<file path="config.mk">
export PLATFORM = ihp-sg13g2
export DESIGN_NAME = mem_wishbone_arbiter
export DESIGN_NICKNAME = d
export VERILOG_FILES = /design/src/rtl/mem_wishbone_arbiter.sv
export SDC_FILE = /design/constraint.sdc
export NUM_CORES = 1
export LEC_CHECK = 0
export BUFFER_PORTS_ARGS = -buffer_cell sg13g2_buf_2
export CORE_AREA = 24 24 272 275
export CTS_BUF_LIST = sg13g2_buf_4
export DETAILED_ROUTE_END_ITERATION = 10
export DIE_AREA = 0 0 296 299
export GPL_ROUTABILITY_DRIVEN = 0
export PLACE_DENSITY = 0.47
export RECOVER_POWER = 25
export SYNTH_ARGS = -nofsm -noshare
export SYNTH_HDL_FRONTEND = slang
export SYNTH_SLANG_ARGS = --single-unit
</file>
<file path="constraint.sdc">
create_clock -name clk -period 1.2 [get_ports clk]
set_input_delay 0.12 -clock clk [delete_from_list [all_inputs] [get_ports clk]]
set_output_delay 0.12 -clock clk [all_outputs]
set_load 0.02 [all_outputs]
</file>
<file path="src/rtl/mem_wishbone_arbiter.sv">
// Two-master round-robin Wishbone arbiter sharing one memory-side slave port.
// The grant is registered; the losing master sees RTY while it requests.
module mem_wishbone_arbiter #(
  parameter int ADDR_WIDTH = 12,
  parameter int DATA_WIDTH = 128,
  parameter int SEL_WIDTH  = 16
) (
  input  logic                  clk,
  input  logic                  rst,
  input  logic                  i_CYC,
  input  logic                  i_STB,
  input  logic                  i_WE,
  input  logic [ADDR_WIDTH-1:0] i_ADR,
  input  logic [SEL_WIDTH-1:0]  i_SEL,
  input  logic [DATA_WIDTH-1:0] i_DAT_M,
  output logic [DATA_WIDTH-1:0] i_DAT_S,
  output logic                  i_ACK,
  output logic                  i_RTY,
  input  logic                  d_CYC,
  input  logic                  d_STB,
  input  logic                  d_WE,
  input  logic [ADDR_WIDTH-1:0] d_ADR,
  input  logic [SEL_WIDTH-1:0]  d_SEL,
  input  logic [DATA_WIDTH-1:0] d_DAT_M,
  output logic [DATA_WIDTH-1:0] d_DAT_S,
  output logic                  d_ACK,
  output logic                  d_RTY,
  output logic                  m_CYC,
  output logic                  m_STB,
  output logic                  m_WE,
  output logic [ADDR_WIDTH-1:0] m_ADR,
  output logic [SEL_WIDTH-1:0]  m_SEL,
  output logic [DATA_WIDTH-1:0] m_DAT_M,
  input  logic [DATA_WIDTH-1:0] m_DAT_S,
  input  logic                  m_ACK,
  input  logic                  m_RTY,
  output logic [1:0]            grant
);

  typedef enum logic [1:0] {
    IDLE  = 2'd0,
    OWN_I = 2'd1,
    OWN_D = 2'd2
  } state_t;

  state_t state, state_nx;
  logic   last, last_nx;
  logic   i_req, d_req;

  assign i_req = i_CYC & i_STB;
  assign d_req = d_CYC & d_STB;

  always_ff @(posedge clk or posedge rst) begin
    if (rst) begin
      state <= IDLE;
      last  <= 1'b1;
    end else begin
      state <= state_nx;
      last  <= last_nx;
    end
  end

  // ACK is checked before the CYC drop so an ACK on the drop cycle completes
  always_comb begin
    state_nx = state;
    last_nx  = last;
    case (state)
      IDLE: begin
        if (i_req && d_req)
          state_nx = last ? OWN_I : OWN_D;
        else if (i_req)
          state_nx = OWN_I;
        else if (d_req)
          state_nx = OWN_D;
      end
      OWN_I: begin
        if (m_ACK) begin
          last_nx  = 1'b0;
          state_nx = d_req ? OWN_D : IDLE;
        end else if (!i_CYC) begin
          state_nx = IDLE;
        end
      end
      OWN_D: begin
        if (m_ACK) begin
          last_nx  = 1'b1;
          state_nx = i_req ? OWN_I : IDLE;
        end else if (!d_CYC) begin
          state_nx = IDLE;
        end
      end
      default: state_nx = IDLE;
    endcase
  end

  // Outputs are gated by rst so an async reset silences them at once
  always_comb begin
    m_CYC   = 1'b0;
    m_STB   = 1'b0;
    m_WE    = 1'b0;
    m_ADR   = '0;
    m_SEL   = '0;
    m_DAT_M = '0;
    i_DAT_S = '0;
    i_ACK   = 1'b0;
    i_RTY   = 1'b0;
    d_DAT_S = '0;
    d_ACK   = 1'b0;
    d_RTY   = 1'b0;
    grant   = 2'b00;
    if (!rst) begin
      case (state)
        IDLE: begin
          i_RTY = i_req;
          d_RTY = d_req;
        end
        OWN_I: begin
          grant   = 2'b01;
          m_CYC   = i_CYC;
          m_STB   = i_STB;
          m_WE    = i_WE;
          m_ADR   = i_ADR;
          m_SEL   = i_SEL;
          m_DAT_M = i_DAT_M;
          i_DAT_S = m_DAT_S;
          i_ACK   = m_ACK;
          i_RTY   = m_RTY;
          d_RTY   = d_req;
        end
        OWN_D: begin
          grant   = 2'b10;
          m_CYC   = d_CYC;
          m_STB   = d_STB;
          m_WE    = d_WE;
          m_ADR   = d_ADR;
          m_SEL   = d_SEL;
          m_DAT_M = d_DAT_M;
          d_DAT_S = m_DAT_S;
          d_ACK   = m_ACK;
          d_RTY   = m_RTY;
          i_RTY   = i_req;
        end
        default: ;
      endcase
    end
  end

endmodule

</file>
==> summary.md, run 1 <==
| Metric | Value |
|---|---|
| Slew Limit Fails | `0` |
| Worst setup SP type | `flop` |
| Fill count | `3,934` |
| Cell taking the most area after synthesis | `nand3_1` |
| Most frequent cells in the layout | `buf_2, nand3_1, buf_8, and2_1, nand2_1` |
| Sink Count | `3` |
| Final nets | `2,315` |
| Initial drt markers | `711` |
| Via count | `10,500` |
| Clk buf depth | `2` |
| Final worst slack | `-0.0960 ns` |
| Hold buffers post-CTS | `0` |
| Critical Path RT | `1.08 ns` |
| Slowest CP cell | `dfrbpq_2` |
| CP arrival | `1.18 ns` |
| Initial Util | `0.148` |
| Area contributors post-synth | `nand3_1, and2_1, nand2_1` |
| Sequential element share of the synthesized area | `0.0163` |
| Worst ir drop on vdd | `3810 uV` |
| Max-fanout violation count | `0` |
| Worst-Skew Late Latency | `0.16 ns` |
| HP Class | `in -> reg` |
| Ratio of cells with drive above 1 in the final layout | `0.577` |
| CTS tree | `built` |
| Setup_tns | `-7.91 ns` |
| Tightest Pin Transition | `0.167 ns` |
| Final Skew | `0.00182 ns` |
| Largest net degree at the start of global routing | `9` |
| Unrepaired setup endpoints after global routing | `true` |
| Status | `finished, violations left` |
| Violated checks | `setup timing` |
| WL/cell | `43.5 um` |
| Area Growth Syn to Fin | `148%` |
| Hold_ws | `0.144 ns` |
| Slew headroom | `0.934` |
| Post-route clock period utilization | `1.08` |
| CP max stage delay | `0.18 ns` |
| Routed WL | `81,100 um` |
| YS warnings | `1` |
| Row cnt | `65` |
| Clk root buf | `buf_4` |
| Power per cell area | `184 nW/um^2` |
| Crit Path Max Fanout | `8` |
| Endpoints failing hold | `0` |
| Fmax achieved | `772 MHz` |
| Die area | `88,500 sq um` |
| Initial antenna violation count | `0` |
| First-pass GRT wire length | `99,400 um` |
| Mean Syn Cell Area | `10.3 sq um` |
| Leakage | `2730 nW` |
| Mapped cell area | `9020 sq um` |
| Global route total overflow | `0` |
| IO buf count | `870` |
| Die H | `299 um` |
| Mapped Cells | `874` |
| Total CTS buffers | `3` |
| IO Count | `871` |
| Placeable Area | `60,900 sq um` |
| Crit end category | `output pin` |
| Worst-path clk slew | `0.03 ns` |
| Area share of the largest cell type after synthesis | `0.320` |
| Most common cell after layout, fill and taps aside | `buf_2` |
| N_diodes | `0` |
| Die extent in x | `296 um` |
| Maxcap violations | `0` |
| Tapcells | `0` |
| Post-route ant nets | `0` |
| Tot GR Track Use | `0.107` |
| Number of global-route vias before repair | `10,200` |
| Distinct cells, synth | `20` |
| First-pass DRT Iterations | `5` |
| Crit Path Class | `reg -> out` |
| Vias per cell | `5.63` |
| Setup violators final | `206` |
| Dpl hpwl | `70,000 um` |
| Fin crit period | `1.30 ns` |
| CP cell instances | `buf_2 -> nand2b_2 -> nor2_2 -> buf_2 -> buf_8 -> buf_16 -> buf_16 -> and2_1 -> buf_8` |
| DRC violations left | `0` |
| Mapped Nets | `1,324` |
| Flops & latches, synth | `3` |
| Worst reg2reg setup slack | `0.37 ns` |
| H-tree Lvls | `1` |
## layer usage
layer   vias up  track usage  wire [um]
Metal5        -            0        264
Metal4       36      0.00702       5020
Metal3      530        0.174      35400
Metal2     5071        0.256      40400
Metal1     4848            -          -
## final timing paths
kind | cells past startpoint | to | start
max in group asynchronous | 4 | last | rst
min in group asynchronous | 4 | state[0] | rst
hold reg to reg | 2 | last | last
hold / removal | 3 | state[0] | i_CYC
setup / recovery | 9 | i_DAT_S[87] | state[1]
setup reg to reg | 5 | state[1] | state[0]
## through the flow
step | instances | worst slack, ns | util | power, mW | cell area (sq um)
after floorplan | 874 | 0.252 | - | 1.62 | 9020
after global placement | 1834 | 0.00977 | 0.276 | 2.87 | 16800
after detailed placement | 1837 | -0.153 | 0.276 | 2.87 | 16800
after CTS | 1857 | -0.0884 | 0.339 | 3.76 | 20600
after global routing | 1864 | -0.154 | 0.368 | 4.28 | 22400
final | 1864 | -0.0960 | 0.368 | 4.11 | 22400
## worst max-delay path, delay by kind of cell (launching register included)
family | cells | cell delay, ns
buffers and inverters | 6 | 0.52
flip-flops | 1 | 0.18
AND/OR/NAND/NOR | 3 | 0.31
## area by class of cell
type / count / area [sq um] / area share
inverter: 4 / 27.2 / 0.00122
clock inverter: 1 / 5.44 / 0.000243
multi-input combinational: 764 / 6770 / 0.303
sequential: 3 / 151 / 0.00673
timing repair buffer: 1089 / 15400 / 0.687
clock buffer: 3 / 43.5 / 0.00195
## Yosys cell counts
library cell and n:
dfrbpq_1 3, a21oi_1 5, buf_16 24, buf_2 36
nor2b_1 2, and2_1 256, nor2_2 2, nand2b_2 2
buf_8 27, buf_1 10, inv_1 3, nand3_1 318
or2_1 1, nor2_1 3, a22oi_1 1, o21ai_1 4
buf_4 6, inv_2 1, nand2b_1 5, nand2_1 165
## registers in the layout (all words and copies together) (netlist names)
signal and cells:
last 1, state 2
## logic make-up (layout without fill, tap and decap cells)
logic type	after synthesis	count (layout)	share of synthesized area
compound gates	10	10	0.0102
buf+inv	107	1097	0.248
simple gates	754	754	0.726
flops	3	3	0.0163
## power by group
part	internal (mW)	switching, mW
Combinational	2.10	1.71
Clock	0.0932	0.0364
Sequential	0.150	0.00655
Total	2.35	1.76
## what timing repair did
action,CTS,global route
cloned,0,0
setup buffers,16,7
pin swaps,161,112
setup endpoints to repair,390,411
gates resized for setup,371,174
hold endpoints to repair,0,0
Power figures use the tool's default switching activity.
==> run 2: changes to the inputs <==
- BUFFER_PORTS_ARGS: -buffer_cell sg13g2_buf_2 -> not set
- CORE_AREA: 24 24 272 275 -> 24 24 274 277
- DIE_AREA: 0 0 296 299 -> 0 0 298 301
- DONT_BUFFER_PORTS: not set -> 1
- PLACE_DENSITY: 0.47 -> 0.3
==> run 2 against run 1 <==
Effect of this change:
- the flow still finishes with violations (setup timing)
- hold slack worse by 0.086 ns
- first-iteration DRC count is 20% lower
- sequential cell count unchanged
- critical path depth decreased by 2
- total power shrank 28%
- highest routed layer unchanged
==> summary.md, run 2 (same netlist as run 1, synthesis figures left out) <==
| Metric | Value |
|---|---|
| Crit Path Max Fanout | `8` |
| Via count | `6,975` |
| N_diodes | `0` |
| Ratio of cells with drive above 1 in the final layout | `0.548` |
| Biggest register | `state` |
| Maxcap violations | `0` |
| Status | `finished, violations left` |
| Worst-path clk slew | `0.03 ns` |
| Placed cells | `996` |
| Most common cell after layout, fill and taps aside | `nand3_1` |
| Leakage | `3230 nW` |
| H-tree Lvls | `1` |
| Post-route ant nets | `0` |
| Die area | `89,700 sq um` |
| Tapcells | `0` |
| Area Growth Syn to Fin | `45.3%` |
| Clk root buf | `buf_4` |
| First-pass GRT wire length | `74,900 um` |
| Footprint of the multi-input gates | `7630 sq um` |
| Worst setup SP type | `flop` |
| Final nets | `1,479` |
| Violated checks | `setup timing` |
| Slew headroom | `0.917` |
| Row cnt | `66` |
| Final Skew | `0.00164 ns` |
| Crit end category | `output pin` |
| Critical Path RT | `1.08 ns` |
| Initial Util | `0.145` |
| Fin crit period | `1.23 ns` |
| Overall Power | `2.94 mW` |
| Sequential Power Share | `0.054` |
| Unrepaired setup endpoints after global routing | `true` |
| Sw Share | `0.469` |
| IO Count | `871` |
| Number of global-route vias before repair | `6,599` |
| Most frequent cells in the layout | `nand3_1, and2_2, nand2_2, buf_1, buf_8` |
| Global route total overflow | `0` |
| WL/cell | `58.5 um` |
| Dpl hpwl | `53,800 um` |
| Initial antenna violation count | `2` |
| Power per cell area | `224 nW/um^2` |
| Final worst slack | `-0.0330 ns` |
| CTS tree | `built` |
| Clock Power Share | `0.046` |
| Slew Limit Fails | `0` |
| Comb pwr share | `0.901` |
| HP Class | `in -> reg` |
| Die H | `301 um` |
| Post-route clock period utilization | `1.03` |
| Fill count | `4,508` |
| IO buf count | `0` |
| Routed WL | `60,100 um` |
| Setup violators final | `110` |
| Vias per cell | `6.79` |
| Largest net degree at the start of global routing | `11` |
| Placed cell area | `9410 sq um` |
| Switching pwr | `1.38 mW` |
| Worst-Skew Late Latency | `0.16 ns` |
| Tot GR Track Use | `0.0796` |
| Max-fanout violation count | `0` |
| Cell Count, Final, Fillers Out | `1,028` |
| Max reg flops | `2` |
| Final Cell Area | `13,100 sq um` |
| Placeable Area | `62,300 sq um` |
| Total CTS buffers | `3` |
| Sink Count | `3` |
| Endpoints failing hold | `0` |
| Fmax achieved | `811 MHz` |
| Post-layout util | `0.211` |
| Worst ir drop on vdd | `3130 uV` |
| Clk buf depth | `2` |
| DRC violations left | `0` |
| Hold buffers post-CTS | `0` |
| Die extent in x | `298 um` |
| Regs by FF count | `state (2), last (1)` |
| Tightest Pin Transition | `0.207 ns` |
| Crit Path Class | `reg -> out` |
| Pint | `1.56 mW` |
| Sequential cell area | `151 sq um` |
| CP arrival | `1.11 ns` |
| First-pass DRT Iterations | `4` |
| Initial drt markers | `566` |
## run 2: critical path, cell delays in order (launching register included)
cell      delay [ns]
dfrbpq_2        0.20
buf_8           0.07
nor2b_2         0.13
buf_16          0.12
buf_16          0.09
buf_16          0.07
nand3_1         0.15
nand2_2         0.11
## run 2: path summary, 6_finish.rpt
kind | from | to | slack [ns] | cells past startpoint
worst min register to register | last | last | 0.33 | 2
worst max-delay path | state[0] | m_DAT_M[73] | -0.03 | 7
worst min-delay path | i_CYC | state[0] | 0.06 | 2
min in group asynchronous | rst | state[0] | 0.66 | 4
max in group asynchronous | rst | last | 0.52 | 4
worst max register to register | state[0] | state[1] | 0.35 | 6
## run 2: layout make-up
| class | count | area share |
|---|---|---|
| clock inverters | 1 | 0.000415 |
| flip-flops and latches | 3 | 0.0115 |
| inverters | 4 | 0.00180 |
| multi-input cells | 764 | 0.582 |
| repair buffers | 253 | 0.401 |
| clock buffers | 3 | 0.00332 |
## run 2: timing repair
| item | CTS | global route |
|---|---|---|
| setup buffers | 16 | 13 |
| gates resized for setup | 440 | 183 |
| hold endpoints to repair | 0 | 0 |
| pin swaps | 173 | 221 |
| setup endpoints to repair | 370 | 396 |
## run 2: through the flow
| step | TNS (ns) | setup slack, ns | hold WS [ns] |
|---|---|---|---|
| after global routing | -20.48 | -0.112 | 0.0679 |
| after floorplan | 0 | 0.252 | 0.205 |
| after detailed placement | -2.00 | -0.109 | 0.226 |
| after global placement | -0.320 | -0.0599 | 0.230 |
| after CTS | -2.25 | -0.0587 | 0.0583 |
| final | -1.89 | -0.0330 | 0.0583 |
## run 2: layer usage
metal | GRT usage | routed length (um) | vias up
Metal1 | - | - | 3167
Metal2 | 0.195 | 31000 | 3484
Metal3 | 0.125 | 26600 | 318
Metal4 | 0.00635 | 2520 | 6
Metal5 | 0 | 68 | -
## run 2: power by group through the flow
stage | clock [mW] | sequential (mW) | combinational, mW
after floorplan | 0 | 0.154 | 1.47
after global placement | 0 | 0.155 | 1.80
after detailed placement | 0 | 0.155 | 1.79
after CTS | 0.132 | 0.158 | 2.34
after global routing | 0.139 | 0.160 | 2.78
final | 0.134 | 0.158 | 2.65
==> run 3: changes to the inputs <==
- CTS_BUF_LIST: sg13g2_buf_4 -> not set
==> run 3 against run 2 <==
Effect of this change:
- the flow now finishes without violations
- clock skew fell by 0.0016 ns
- critical path depth increased by 2
- sequential share of layout area increased by 0.077 points
- combinational power is 9.1% lower
- first-iteration DRC count fell by 12%
- die area unchanged
- highest routed layer unchanged
- sequential power about the same
- largest cell class unchanged
- global-route usage is 0.15 points lower
==> summary.md, run 3 (same netlist as run 1, synthesis figures left out) <==
| Metric | Value |
|---|---|
| Status | `complete, no violations` |
| Reg2Reg Depth | `5` |
| Initial antenna violation count | `2` |
| Setup violators final | `0` |
| HP Class | `in -> reg` |
| Regs by FF count | `state (2), last (1)` |
| Die H | `301 um` |
| Hold Path End | `state[0]` |
| Leakage | `3250 nW` |
| Post-layout util | `0.197` |
| Global route total overflow | `0` |
| Hold buffers post-CTS | `0` |
| Ratio of cells with drive above 1 in the final layout | `0.467` |
| Unrepaired setup endpoints after global routing | `true` |
| IO Count | `871` |
| Power per cell area | `228 nW/um^2` |
| CTS tree | `built` |
| Largest net degree at the start of global routing | `11` |
| Hold_ws | `0.0977 ns` |
| Post-route ant nets | `0` |
| Fin crit period | `1.19 ns` |
| Most frequent cells in the layout | `nand3_1, and2_2, nand2_2, buf_1, buf_8` |
| Most common cell after layout, fill and taps aside | `nand3_1` |
| Clk buf depth | `2` |
| Initial drt markers | `500` |
| DRC violations left | `0` |
| N_diodes | `0` |
| Post-route clock period utilization | `0.994` |
| Worst reg2reg setup slack | `0.43 ns` |
| Worst-path clk slew | `0.02 ns` |
| Die area | `89,700 sq um` |
| Crit end category | `output pin` |
| Placeable Area | `62,300 sq um` |
| Via count | `6,846` |
| Final nets | `1,470` |
| Fmax achieved | `839 MHz` |
| Hold_sp | `i_CYC` |
| Worst ir drop on vdd | `6820 uV` |
| First-pass DRT Iterations | `4` |
| Sink Count | `3` |
| Hold Path Depth | `2` |
| Final Skew | `0.0000549 ns` |
| Dpl hpwl | `53,800 um` |
| Crit Path Class | `reg -> out` |
| H-tree Lvls | `1` |
| Vias per cell | `6.72` |
| Crit Path Max Fanout | `8` |
| Die extent in x | `298 um` |
| Clk root buf | `buf_8` |
| Tot GR Track Use | `0.0782` |
| Row cnt | `66` |
| IO buf count | `0` |
| Max-fanout violation count | `0` |
| Reg-to-reg startpoint | `state[0]` |
| Worst setup SP type | `flop` |
| Endpoints failing hold | `0` |
| Area Growth Syn to Fin | `36.1%` |
| Max reg flops | `2` |
| CP arrival | `1.07 ns` |
| Total CTS buffers | `3` |
| Critical Path RT | `1.08 ns` |
| Tightest Pin Transition | `0.204 ns` |
| Number of global-route vias before repair | `6,458` |
| Slew headroom | `0.919` |
| Maxcap violations | `0` |
| Fill count | `4,548` |
| Worst-Skew Late Latency | `0.12 ns` |
| R2r endpoint | `state[1]` |
| Tapcells | `0` |
| Biggest register | `state` |
| WL/cell | `58.3 um` |
| Slew Limit Fails | `0` |
| Routed WL | `59,400 um` |
| Initial Util | `0.145` |
| First-pass GRT wire length | `73,400 um` |
## run 3: worst max-delay path by stage
stage | from | end | slack [ns] | cells after the start
2_1_floorplan | state[0] | d_DAT_S[100] | 0.25 | 6
3_3_place_gp | state[1] | m_DAT_M[100] | -0.06 | 7
3_5_place_dp | state[0] | m_DAT_M[125] | -0.11 | 8
4_1_cts | state[0] | m_DAT_M[68] | -0.05 | 8
5_1_grt | state[0] | i_DAT_S[17] | -0.07 | 9
6_report | state[0] | i_DAT_S[17] | 0.008 | 9
## run 3: critical path, cell delays in order (launching register included)
cell	delay, ns
dfrbpq_2	0.19
buf_8	0.07
buf_1	0.07
nand2b_2	0.06
nor2_2	0.08
buf_8	0.12
buf_16	0.10
buf_16	0.07
buf_16	0.06
and2_2	0.13
## run 3: what timing repair did
item	CTS	global route
pin swaps	19	196
gates cloned	0	0
resized for setup	171	332
setup buffers	4	14
endpoints found under the setup margin	297	339
## run 3: layout make-up
type / count / area [sq um] / area share
clock buffer: 3 / 70.8 / 0.00576
inverter: 4 / 23.6 / 0.00192
timing repair buffer: 244 / 4630 / 0.377
multi-input combinational: 764 / 7410 / 0.603
clock inverter: 1 / 5.44 / 0.000443
sequential: 3 / 151 / 0.0123
## run 3: power by group
group          internal [mW]  total [mW]  switching, mW
Combinational           1.13        2.41           1.28
Clock                  0.185       0.237         0.0484
Sequential             0.150       0.157        0.00699
Total                   1.46        2.81           1.34
## run 3: per-stage QoR
stage          setup WS, ns  instance area (sq um)  power, mW  TNS (ns)  cells
6_report            0.00776                  12300       2.81         0   1019
5_1_grt             -0.0673                  12300       2.95     -4.78   1019
4_1_cts             -0.0467                  10100       2.32    -0.501   1004
3_5_place_dp         -0.109                   9410       1.94     -2.00    996
3_3_place_gp        -0.0599                   9380       1.96    -0.320    991
2_1_floorplan         0.252                   9020       1.62         0    874
## run 3: metal layers
layer | routed length, um | global-route usage | vias up
Metal2 | 30300 | 0.189 | 3369
Metal4 | 2600 | 0.00688 | 18
Metal5 | 234 | 0 | -
Metal1 | - | - | 3158
Metal3 | 26200 | 0.124 | 301
